<file path="src/rtl/serial_subtractor.sv">
// ============================================================================
// serial_subtractor : bit-serial LSB-first a - b using one full-subtractor cell
// Rev 1.0
// ============================================================================
`default_nettype none

module serial_subtractor #(
  parameter int WIDTH = 8,
  parameter int CW    = $clog2(WIDTH)
) (
  input  logic             clk,
  input  logic             rst_n,
  input  logic             start,
  input  logic [WIDTH-1:0] a,
  input  logic [WIDTH-1:0] b,
  output logic             busy,
  output logic             done,
  output logic [WIDTH-1:0] diff,
  output logic             borrow
);

  typedef enum logic [1:0] {
    S_IDLE  = 2'd0,
    S_SHIFT = 2'd1,
    S_DONE  = 2'd2
  } state_t;

  localparam logic [CW-1:0] C_LAST = CW'(WIDTH - 1);

  state_t           r_state;
  state_t           w_state_next;
  logic [WIDTH-1:0] r_sa;
  logic [WIDTH-1:0] r_sb;
  logic [WIDTH-2:0] r_sd;
  logic             r_br;
  logic [CW-1:0]    r_cnt;
  logic [WIDTH-1:0] r_diff;
  logic             r_borrow;
  logic             r_busy;
  logic             r_done;

  logic             w_d;
  logic             w_br_next;
  logic             w_last;
  logic [WIDTH-1:0] w_sd_next;

  // Full-subtractor cell on the current LSBs
  assign w_d       = r_sa[0] ^ r_sb[0] ^ r_br;
  assign w_br_next = (~r_sa[0] & r_sb[0]) | (~(r_sa[0] ^ r_sb[0]) & r_br);
  // New bit enters at the MSB; after WIDTH shifts the first bit sits at bit 0
  assign w_sd_next = {w_d, r_sd};
  assign w_last    = (r_cnt == C_LAST);

  always_comb begin
    w_state_next = r_state;
    unique case (r_state)
      S_IDLE:  if (start) w_state_next = S_SHIFT;
      S_SHIFT: if (w_last) w_state_next = S_DONE;
      S_DONE:  w_state_next = S_IDLE;
      default: w_state_next = S_IDLE;
    endcase
  end

  always_ff @(posedge clk or negedge rst_n) begin
    if (!rst_n) begin
      r_state <= S_IDLE;
    end else begin
      r_state <= w_state_next;
    end
  end

  always_ff @(posedge clk or negedge rst_n) begin
    if (!rst_n) begin
      r_sa     <= '0;
      r_sb     <= '0;
      r_sd     <= '0;
      r_br     <= 1'b0;
      r_cnt    <= '0;
      r_diff   <= '0;
      r_borrow <= 1'b0;
    end else begin
      unique case (r_state)
        S_IDLE: begin
          if (start) begin
            r_sa  <= a;
            r_sb  <= b;
            r_sd  <= '0;
            r_br  <= 1'b0;
            r_cnt <= '0;
          end
        end
        S_SHIFT: begin
          r_sa  <= {1'b0, r_sa[WIDTH-1:1]};
          r_sb  <= {1'b0, r_sb[WIDTH-1:1]};
          r_sd  <= w_sd_next[WIDTH-1:1];
          r_br  <= w_br_next;
          r_cnt <= r_cnt + CW'(1);
          if (w_last) begin
            r_diff   <= w_sd_next;
            r_borrow <= w_br_next;
          end
        end
        default: begin
        end
      endcase
    end
  end

  // Status flags are registered from the next state so they align with it
  always_ff @(posedge clk or negedge rst_n) begin
    if (!rst_n) begin
      r_busy <= 1'b0;
      r_done <= 1'b0;
    end else begin
      r_busy <= (w_state_next == S_SHIFT);
      r_done <= (w_state_next == S_DONE);
    end
  end

  assign busy   = r_busy;
  assign done   = r_done;
  assign diff   = r_diff;
  assign borrow = r_borrow;

endmodule

`default_nettype wire

</file>
<file path="config.mk">
export PLATFORM = asap7
export DESIGN_NAME = serial_subtractor
export DESIGN_NICKNAME = d
export VERILOG_FILES = /design/src/rtl/serial_subtractor.sv
export SDC_FILE = /design/constraint.sdc
export NUM_CORES = 1
export LEC_CHECK = 0
export ABC_AREA = 1
export BUFFER_PORTS_ARGS = -buffer_cell BUFx2_ASAP7_75t_R
export CAP_MARGIN = 10
export CORE_MARGIN = 1
export CORE_UTILIZATION = 40
export CORNER = BC
export DETAILED_ROUTE_END_ITERATION = 8
export GPL_ROUTABILITY_DRIVEN = 0
export GPL_TIMING_DRIVEN = 0
export HOLD_SLACK_MARGIN = 10.0
export SLEW_MARGIN = 15
export SYNTH_ARGS = -nofsm -noshare
export SYNTH_HDL_FRONTEND = slang
export SYNTH_SLANG_ARGS = --single-unit
</file>
<file path="constraint.sdc">
# times in ps, capacitances in fF
create_clock -name clk -period 160 [get_ports clk]
set_input_delay 24 -clock clk [delete_from_list [all_inputs] [get_ports clk]]
set_output_delay 24 -clock clk [all_outputs]
set_load 2 [all_outputs]
</file>
==> results of run 1 <==
==> through the flow <==
| step | hold slack, ps | worst slack, ps | total power, mW |
|---|---|---|---|
| global placement | 36.8 | -6.74 | 1.71 |
| global route | 10.4 | -2.02 | 2.08 |
| floorplan | 7.10 | 5.44 | 1.57 |
| CTS | 11.0 | -0.149 | 1.93 |
| finish | 11.8 | 2.83 | 2.00 |
| detailed placement | 37.3 | -7.55 | 1.72 |
==> cells in the mapped netlist <==
library cell	n
NAND3x1	9
DFFASRHQNx1	38
INVx4	1
NOR3x1	4
INVx2	1
NAND2x1	33
AO21x1	1
XNOR2x2	1
TIEHIx1	1
INVx1	38
NOR2x1	3
AOI21x1	25
BUFx3	4
OR2x2	1
OA21x2	2
OAI21x1	24
OAI22x1	11
NAND2x2	2
BUFx6f	1
BUFx2	7
FAx1	1
BUFx4f	2
==> cells by family (layout without fill, tap and decap cells) <==
family                     count (synthesis)  in the layout  synth area share [%]
AOI/OAI and AO/OA                         63             63                  24.5
buffers and inverters                     54            132                  9.80
and+or+nand+nor                           52             52                  18.1
DFF                                       38             38                  46.3
adders and majority gates                  1              1                 0.657
other                                      1             38                 0.141
xor gates and xnor gates                   1              1                 0.516
==> routing by layer <==
layer | vias up | global-route usage, %
M1 | 851 | -
M2 | 1188 | 13.5
M3 | 75 | 12.1
M4 | 23 | 2.10
M5 | 0 | 2.15
M6 | 0 | 0
M7 | - | 0
==> registers in the layout (all words and copies together), names as in the netlist <==
register,count
borrow,1
r_sa,8
r_sd,7
r_sb,8
done,1
r_br,1
r_cnt,3
busy,1
diff,8
==> report_power, final <==
part	switching, mW	leakage (nW)	internal, mW	total (mW)
logic	0.711	14.8	0.472	1.18
registers	0.0854	4.22	0.552	0.638
clock network	0.111	0.370	0.0705	0.181
==> area by class of cell <==
type | instances | area [um2]
timing repair buffer | 72 | 5.54
inverter | 40 | 1.87
clock buffer | 6 | 0.539
sequential | 38 | 14.4
buffer | 14 | 1.56
fill | 428 | 34.5
tap | 64 | 1.87
tie | 38 | 1.66
multi-input combinational | 117 | 13.6
==> repair_timing <==
item | CTS | global route
setup buffers | 0 | 13
setup endpoints to repair | 30 | 33
resized for setup | 10 | 9
hold buffers | 29 | 0
pin swaps | 1 | 3
gates cloned | 0 | 1
endpoints found under the hold margin | 43 | 0
==> critical path, delay by kind of cell (launching register included) <==
| kind | cells | cell delay [ps] |
|---|---|---|
| buffers and inverters | 3 | 62 |
| flip-flops | 1 | 46 |
| AND/OR/NAND/NOR | 1 | 14 |
| AO/OA/AOI/OAI | 1 | 19 |
==> worst max-delay path by stage <==
stage / from / endpoint / cells after the start
2_1_floorplan: done / r_sa[0] / 5
3_3_place_gp: done / r_sd[6] / 5
3_5_place_dp: done / r_sd[6] / 5
4_1_cts: busy / r_sb[6] / 6
5_1_grt: busy / r_br / 6
6_report: busy / r_sd[6] / 5
==> metrics.csv, run 1 <==
metric,value,unit
# nets final,346,
"Seq/Total Area, Yosys",46.3,%
leakage,19.4,nW
"commonest non-fill, non-tap cells in the layout","BUFx2, DFFASRHQNx1, TIEHIx1",
Top Ports,30,
Syn Area/Cell,0.148,um2
CP Cell Sequence,"BUFx6f, INVx4, NAND2x2, BUFx2, OAI22x1",
Tightest Hold Check Type,in2reg,
TritonCTS clock tree,built,
RR Startpoint,busy,
status,completed,
Syn-to-layout area delta,32.2,%
Finished Cell Area,41.1,um2
top sig layer,M5,
dpl cells,340,
CTS sink count,38,
# port buffers,29,
Worst EP arrival,182,ps
H-tree depth,2,
Worst Clk Skew,3.04,ps
via count,2137,
ANT nets after route,0,
M3 WL,271,um
Core Rows,32,
Pre-Repair DR Iteration Count,2,
Area contributors post-synth,"DFFASRHQNx1, AOI21x1, NAND2x1",
R2R setup slack,3,ps
Non-Filler Instances,389,
Clk Tree Root Cell,BUFx2,
Cell Pwr Density,48700,nW/um2
CP Capture Type,flop,
Initial Utilization,41.1,%
DR vias/cell,5.49,
Final Hold Violating Endpoints,0,
clock tree buffer depth,2,
clock latency on the worst-skew pair,38,ps
GRT Total Usage,6.11,%
Mapped Cells,210,
setup violators final,0,
Netlist cell types,22,
first-pass GRT wire length,885,um
"commonest non-fill, non-tap cell in the layout",BUFx2,
r2r endpoint,r_sd[6],
DR DRC count,0,
HPWL after detailed placement,367,um
post-DR wirelength/cell,1.41,um
Diodes inserted,0,
worst-margin pin slew,134,ps
final core utilization,54.4,%
Setup CP Type,reg2reg,
Hold Startpoint,b[6],
#FFs+latches synth,38,
worst reg2reg path depth,5,
maximum vdd drop,10.7,mV
Slew HR,58.3,%
crit path max fanout,10,
Max Slew Vio Count,0,
"CTS clk-pin slew, worst paths",24,ps
Hold Path Depth,4,
layout cell share with drive strength beyond 1,31.4,%
number of warnings issued by yosys,1,
die area,117,um2
Die Wd,10.8,um
Placeable Area,75.6,um2
CP required,185,ps
Yosys top cell by area,DFFASRHQNx1,
vias in the first global route,1989,
gr ovfl total,0,
Placement Cell Area,36.7,um2
max cap viols,0,
largest net degree at the start of global routing,39,
Hold Path Sink,r_sb[6],
"Period Utilization, post-route",98.2,%
DR WL M4,35,um
DRT iter0 DRCs,9,
final wirelength,549,um
Max stage delay on crit path,46,ps
Worst setup SP type,flop,
min cycle time layout,157,ps
highest clock rate,6360,MHz
CP max stage cell,DFFASRHQNx1,
Yosys top cell area share,46.3,%
post-synth design cell area,31.1,um2
wl on M2,219,um
die height,10.8,um
Inserted Clock Buffers,5,
final setup TNS,0,ps
No activity file was read; power rests on OpenSTA's default activity.
==> run 2, diff against run 1 <==
Settings changed: CORE_UTILIZATION 40 to 45, PLACE_DENSITY set to 0.66.
==> run 2 against run 1 <==
Net effect:
- register-to-register slack is essentially flat
- first-iteration DRC count grew to 3.6 times the previous value
- final cell count shrank 2.3%
- hold slack lost 1.4 ps
- final area shrank 1.5%
==> metrics.csv, run 2 (synthesis gave the netlist of run 1 again) <==
metric,value,unit,change
layout cell share with drive strength beyond 1,30.3,%,-1.1 points
"CTS clk-pin slew, worst paths",25,ps,about the same
RR Startpoint,busy,,
Setup CP Type,reg2reg,,
CP Capture Type,flop,,
Max Slew Vio Count,0,,unchanged
gr ovfl total,0,,unchanged
Top Ports,30,,unchanged
Syn-to-layout area delta,30.2,%,
Slew HR,58.4,%,+0.15 points
highest clock rate,6420,MHz,+0.90%
Crit path max-delay family,buffers and inverters,,
Pwr Total,1.98,mW,-1.1%
Finished Cell Area,40.5,um2,-1.5%
HPWL after detailed placement,366,um,-0.22%
via count,2121,,-0.75%
GRT Total Usage,6.72,%,+0.62 points
first-pass GRT wire length,939,um,+6.1%
DR DRC count,0,,unchanged
DR vias/cell,5.58,,+1.6%
Diodes inserted,0,,unchanged
CP required,184,ps,about the same
Core Rows,30,,-6.3%
Initial Utilization,46.4,%,+5.3 points
CP max stage cell,DFFASRHQNx1,,
Cell Pwr Density,48900,nW/um2,+0.38%
maximum vdd drop,10.3,mV,-4.3%
"commonest non-fill, non-tap cells in the layout","BUFx2, DFFASRHQNx1, TIEHIx1",,
status,completed,,
dpl cells,336,,-1.2%
DRT iter0 DRCs,32,,+23
Max stage delay on crit path,46,ps,about the same
Clk Tree Root Cell,BUFx2,,
r2r endpoint,r_sa[1],,
clock tree buffer depth,2,,unchanged
vias in the first global route,2103,,+5.7%
min cycle time layout,156,ps,-1.40 ps
R2R setup slack,4,ps,about the same
H-tree depth,2,,unchanged
Hold Path Depth,4,,unchanged
CP Cell Sequence,"BUFx6f, NAND2x1, BUFx2, AOI21x1, AOI21x1",,
ANT nets after route,0,,unchanged
max cap viols,0,,unchanged
leakage,18.7,nW,-3.3%
Worst setup SP type,flop,,
CTS sink count,38,,unchanged
Die Wd,10.3,um,-4.7%
Non-Filler Instances,380,,-2.3%
die height,10.3,um,-4.7%
dpl ws,-7.05,ps,+0.498 ps
Tightest Hold Check Type,in2reg,,
worst reg2reg path depth,5,,unchanged
Final WS setup,4.23,ps,+1.40 ps
CP Launch Point,busy,,
Hold Startpoint,b[6],,
Worst EP arrival,180,ps,-2 ps
setup violators final,0,,unchanged
largest net degree at the start of global routing,39,,unchanged
Worst Clk Skew,3.95,ps,+0.908 ps
CP dominant cell by count,AOI21x1,,
Inserted Clock Buffers,5,,unchanged
RSZ-0062 raised after global routing,yes,,
# port buffers,29,,unchanged
final setup TNS,0,ps,unchanged
Final Hold Violating Endpoints,0,,unchanged
post-DR wirelength/cell,1.43,um,+1.6%
worst path buffer plus inverter count,2,,-1
Placement Cell Area,36.6,um2,-0.32%
clock latency on the worst-skew pair,38,ps,about the same
# nets final,341,,-1.4%
Hold Path Sink,r_sb[6],,
"commonest non-fill, non-tap cell in the layout",BUFx2,,
die area,106,um2,-9.1%
final core utilization,60.5,%,+6.1 points
worst-margin pin slew,133,ps,-0.478 ps
WHS,10.4,ps,-1.39 ps
final wirelength,545,um,-0.73%
"Period Utilization, post-route",97.4,%,-0.88 points
crit path max fanout,10,,unchanged
TritonCTS clock tree,built,,
Pre-Repair DR Iteration Count,3,,+1
Placeable Area,66.9,um2,-11%
## run 2: worst max-delay path by stage
stage                         end  slack [ps]  cells after the start
after floorplan           r_sa[0]           5                      5
after global placement    r_sd[6]          -6                      5
final                     r_sa[1]           4                      5
after global routing      diff[7]        -0.8                      7
after CTS                 r_sa[3]        -0.4                      7
after detailed placement  r_sd[6]          -7                      5
## run 2: final cells by class
class                           instances  area (um2)
Inverter                               40        1.84
Tie cell                               38        1.66
Sequential cell                        38        14.4
Timing Repair Buffer                   67        5.04
Tap cell                               60        1.75
Buffer                                 14        1.59
Fill cell                             382        26.4
Multi-Input combinational cell        117        13.6
Clock buffer                            6       0.539
## run 2: where the power goes
group,switching [mW],leakage (nW),total [mW],internal (mW)
Sequential,0.0868,4.22,0.639,0.552
Combinational,0.703,14.1,1.16,0.455
Clock,0.111,0.370,0.182,0.0704
## run 2: timing repair
action	4_1_cts	5_1_grt
pin swaps	1	2
endpoints found under the hold margin	45	0
gates resized for setup	8	10
hold buffers	29	0
endpoints found under the setup margin	30	33
setup buffers	2	6
cloned	0	1
## run 2: worst min-delay path, cell delays in order
cell,delay [ps]
BUFx2,11
BUFx2,13
OAI21x1,8
AOI21x1,7
## run 2: routing by layer
metal	routed length, um	share of wire, %	GRT usage (%)	vias up
M4	26	4.8	1.91	29
M3	268	49	13.3	66
M7	0	0	0	-
M1	-	-	-	841
M6	0	0	0	0
M5	31	5.7	3.15	0
M2	218	40	14.5	1185
==> run 3, diff against run 2 <==
--- a/config.mk
+++ b/config.mk
@@ -10,5 +10,5 @@
 export CAP_MARGIN = 10
 export CORE_MARGIN = 1
-export CORE_UTILIZATION = 45
+export CORE_UTILIZATION = 38
 export CORNER = BC
 export DETAILED_ROUTE_END_ITERATION = 8
@@ -16,5 +16,5 @@
 export GPL_TIMING_DRIVEN = 0
 export HOLD_SLACK_MARGIN = 10.0
-export PLACE_DENSITY = 0.66
+export RECOVER_POWER = 50
 export SLEW_MARGIN = 15
 export SYNTH_ARGS = -nofsm -noshare
==> constraint.sdc (replaced) <==
# times in ps, capacitances in fF
create_clock -name clk -period 160 [get_ports clk]
set_input_delay 24 -clock clk [delete_from_list [all_inputs] [get_ports clk]]
set_output_delay 24 -clock clk [all_outputs]
set_load 0.5 [all_outputs]
==> run 3 against run 2 <==
Net effect:
- clock skew is 0.61 ps lower
- sequential share of layout area is 0.97 points lower
- final cell count is 3.7% higher
- utilization is 8.7 points lower
- power is 3.5% higher
- first-iteration DRC count is 6.3% lower
- largest power group unchanged
- highest routed layer unchanged
==> metrics.csv, run 3 (synthesis gave the netlist of run 1 again) <==
metric,value,unit,change
die height,11.0,um,+7.1%
Core Rows,33,,+10%
Clk Tree Root Cell,BUFx2,,
die area,122,um2,+15%
M3 WL,266,um,-0.75%
Cell Pwr Density,49200,nW/um2,+0.66%
maximum vdd drop,10.3,mV,+0.18%
final core utilization,51.8,%,-8.7 points
leakage,19.7,nW,+5.0%
worst reg2reg path depth,6,,+1
GRT Total Usage,5.70,%,-1.0 points
Final Hold Violating Endpoints,0,,unchanged
"Period Utilization, post-route",99.0,%,+1.6 points
via count,2099,,-1.0%
ANT nets after route,0,,unchanged
Top Ports,30,,unchanged
Hold Path Sink,r_sb[1],,
TritonCTS clock tree,built,,
Slew HR,60.2,%,+1.8 points
"commonest non-fill, non-tap cells in the layout","BUFx2, DFFASRHQNx1, TIEHIx1",,
largest net degree at the start of global routing,39,,unchanged
status,completed,,
CP Cell Sequence,"BUFx6f, INVx5, NAND2x2, NAND2x2, BUFx4f, OAI22x1",,
layout cell share with drive strength beyond 1,32.0,%,+1.7 points
Pre-Repair DR Iteration Count,3,,unchanged
min cycle time layout,158,ps,+2.58 ps
wl on M2,225,um,+3.2%
first-pass GRT wire length,902,um,-3.9%
Placeable Area,80.4,um2,+20%
vias in the first global route,2002,,-4.8%
RR Startpoint,busy,,
clock latency on the worst-skew pair,38,ps,about the same
Worst setup SP type,flop,,
RSZ-0062 raised after global routing,yes,,
top sig layer,M5,,
crit path max fanout,7,,-3
Diodes inserted,0,,unchanged
Max Slew Vio Count,0,,unchanged
Setup CP Type,reg2reg,,
worst-margin pin slew,127,ps,-5.81 ps
Syn-to-layout area delta,33.9,%,
CP max stage cell,DFFASRHQNx1,,
Inserted Clock Buffers,5,,unchanged
"CTS clk-pin slew, worst paths",25,ps,about the same
R2R setup slack,2,ps,-3 ps
Hold Path Depth,4,,unchanged
CTS sink count,38,,unchanged
CP dominant cell by count,NAND2x2,,
Worst Clk Skew,3.35,ps,-0.606 ps
H-tree depth,2,,unchanged
max cap viols,0,,unchanged
post-DR wirelength/cell,1.37,um,-4.6%
Hold Startpoint,start,,
CP Capture Type,flop,,
highest clock rate,6320,MHz,-1.6%
Initial Utilization,38.7,%,-7.8 points
clock tree buffer depth,2,,unchanged
gr ovfl total,0,,unchanged
Max stage delay on crit path,45,ps,about the same
HPWL after detailed placement,373,um,+1.9%
# port buffers,29,,unchanged
DRT iter0 DRCs,30,,-6.3%
Die Wd,11.0,um,+7.1%
Tightest Hold Check Type,in2reg,,
DR vias/cell,5.33,,-4.6%
WHS,11.8,ps,+1.40 ps
CP required,185,ps,about the same
DR DRC count,0,,unchanged
Worst EP arrival,183,ps,+3 ps
final wirelength,539,um,-1.1%
DR WL M4,28,um,+7.7%
"commonest non-fill, non-tap cell in the layout",BUFx2,,
setup violators final,0,,unchanged
# nets final,347,,+1.8%
r2r endpoint,r_br,,
==> run 3: cell count changes in the layout (fill, tap and decap cells not counted), sizes merged <==
cell / previous run / this run
BUF: 87 / 95
==> run 3: power by group <==
part           switching (mW)  total (mW)  leakage, nW  internal, mW
Combinational           0.690        1.17         14.8         0.484
Sequential             0.0852       0.637         4.22         0.552
Clock                   0.117       0.238        0.641         0.120
Total                   0.893        2.05         19.7          1.16
==> run 3: layer usage <==
metal	global-route usage, %	up-vias
M3	11.1	61
M6	0	0
M1	-	856
M5	1.84	0
M4	1.74	27
M7	0	-
M2	13.2	1155
==> run 3: timing repair <==
action | in CTS | in global routing
endpoints found under the setup margin | 29 | 32
cloned | 0 | 2
endpoints found under the hold margin | 42 | 1
hold buffers | 29 | 1
pin swaps | 1 | 3
setup buffers | 0 | 12
resized for setup | 14 | 10
==> run 3: through the flow <==
| stage | instance area, um2 | setup TNS [ps] | cells | power [mW] | worst slack, ps |
|---|---|---|---|---|---|
| after global routing | 41.6 | -4.18 | 394 | 2.13 | -1.75 |
| after CTS | 40.1 | -0.158 | 379 | 1.97 | -0.130 |
| after floorplan | 32.7 | 0 | 247 | 1.55 | 5.44 |
| after global placement | 36.7 | -121 | 342 | 1.69 | -6.76 |
| after detailed placement | 36.7 | -128 | 342 | 1.70 | -7.61 |
| final | 41.6 | 0 | 394 | 2.05 | 1.66 |
==> run 3: worst max path at each step <==
stage | start | to | slack [ps]
CTS | busy | r_sd[5] | -0.1
detailed placement | done | r_sa[0] | -8
floorplan | done | r_sa[0] | 5
finish | busy | r_br | 2
global route | busy | r_sb[5] | -2
global placement | done | r_sa[0] | -7
==> run 3: cell type report <==
cell class                      instances  area [um2]
Timing Repair Buffer                   73        5.64
Tap cell                               66        1.92
Multi-Input combinational cell        117        13.6
Clock buffer                            8       0.846
Buffer                                 14        1.62
Sequential cell                        38        14.4
Tie cell                               38        1.66
Fill cell                             456        38.7
Inverter                               40        1.87
==> run 3: worst max-delay path, delay by kind of cell, from the launching register on <==
family                 cells  cell delay, ps
AO/OA/AOI/OAI              1               9
buffers and inverters      3              47
flip-flops                 1              45
AND/OR/NAND/NOR            2              38
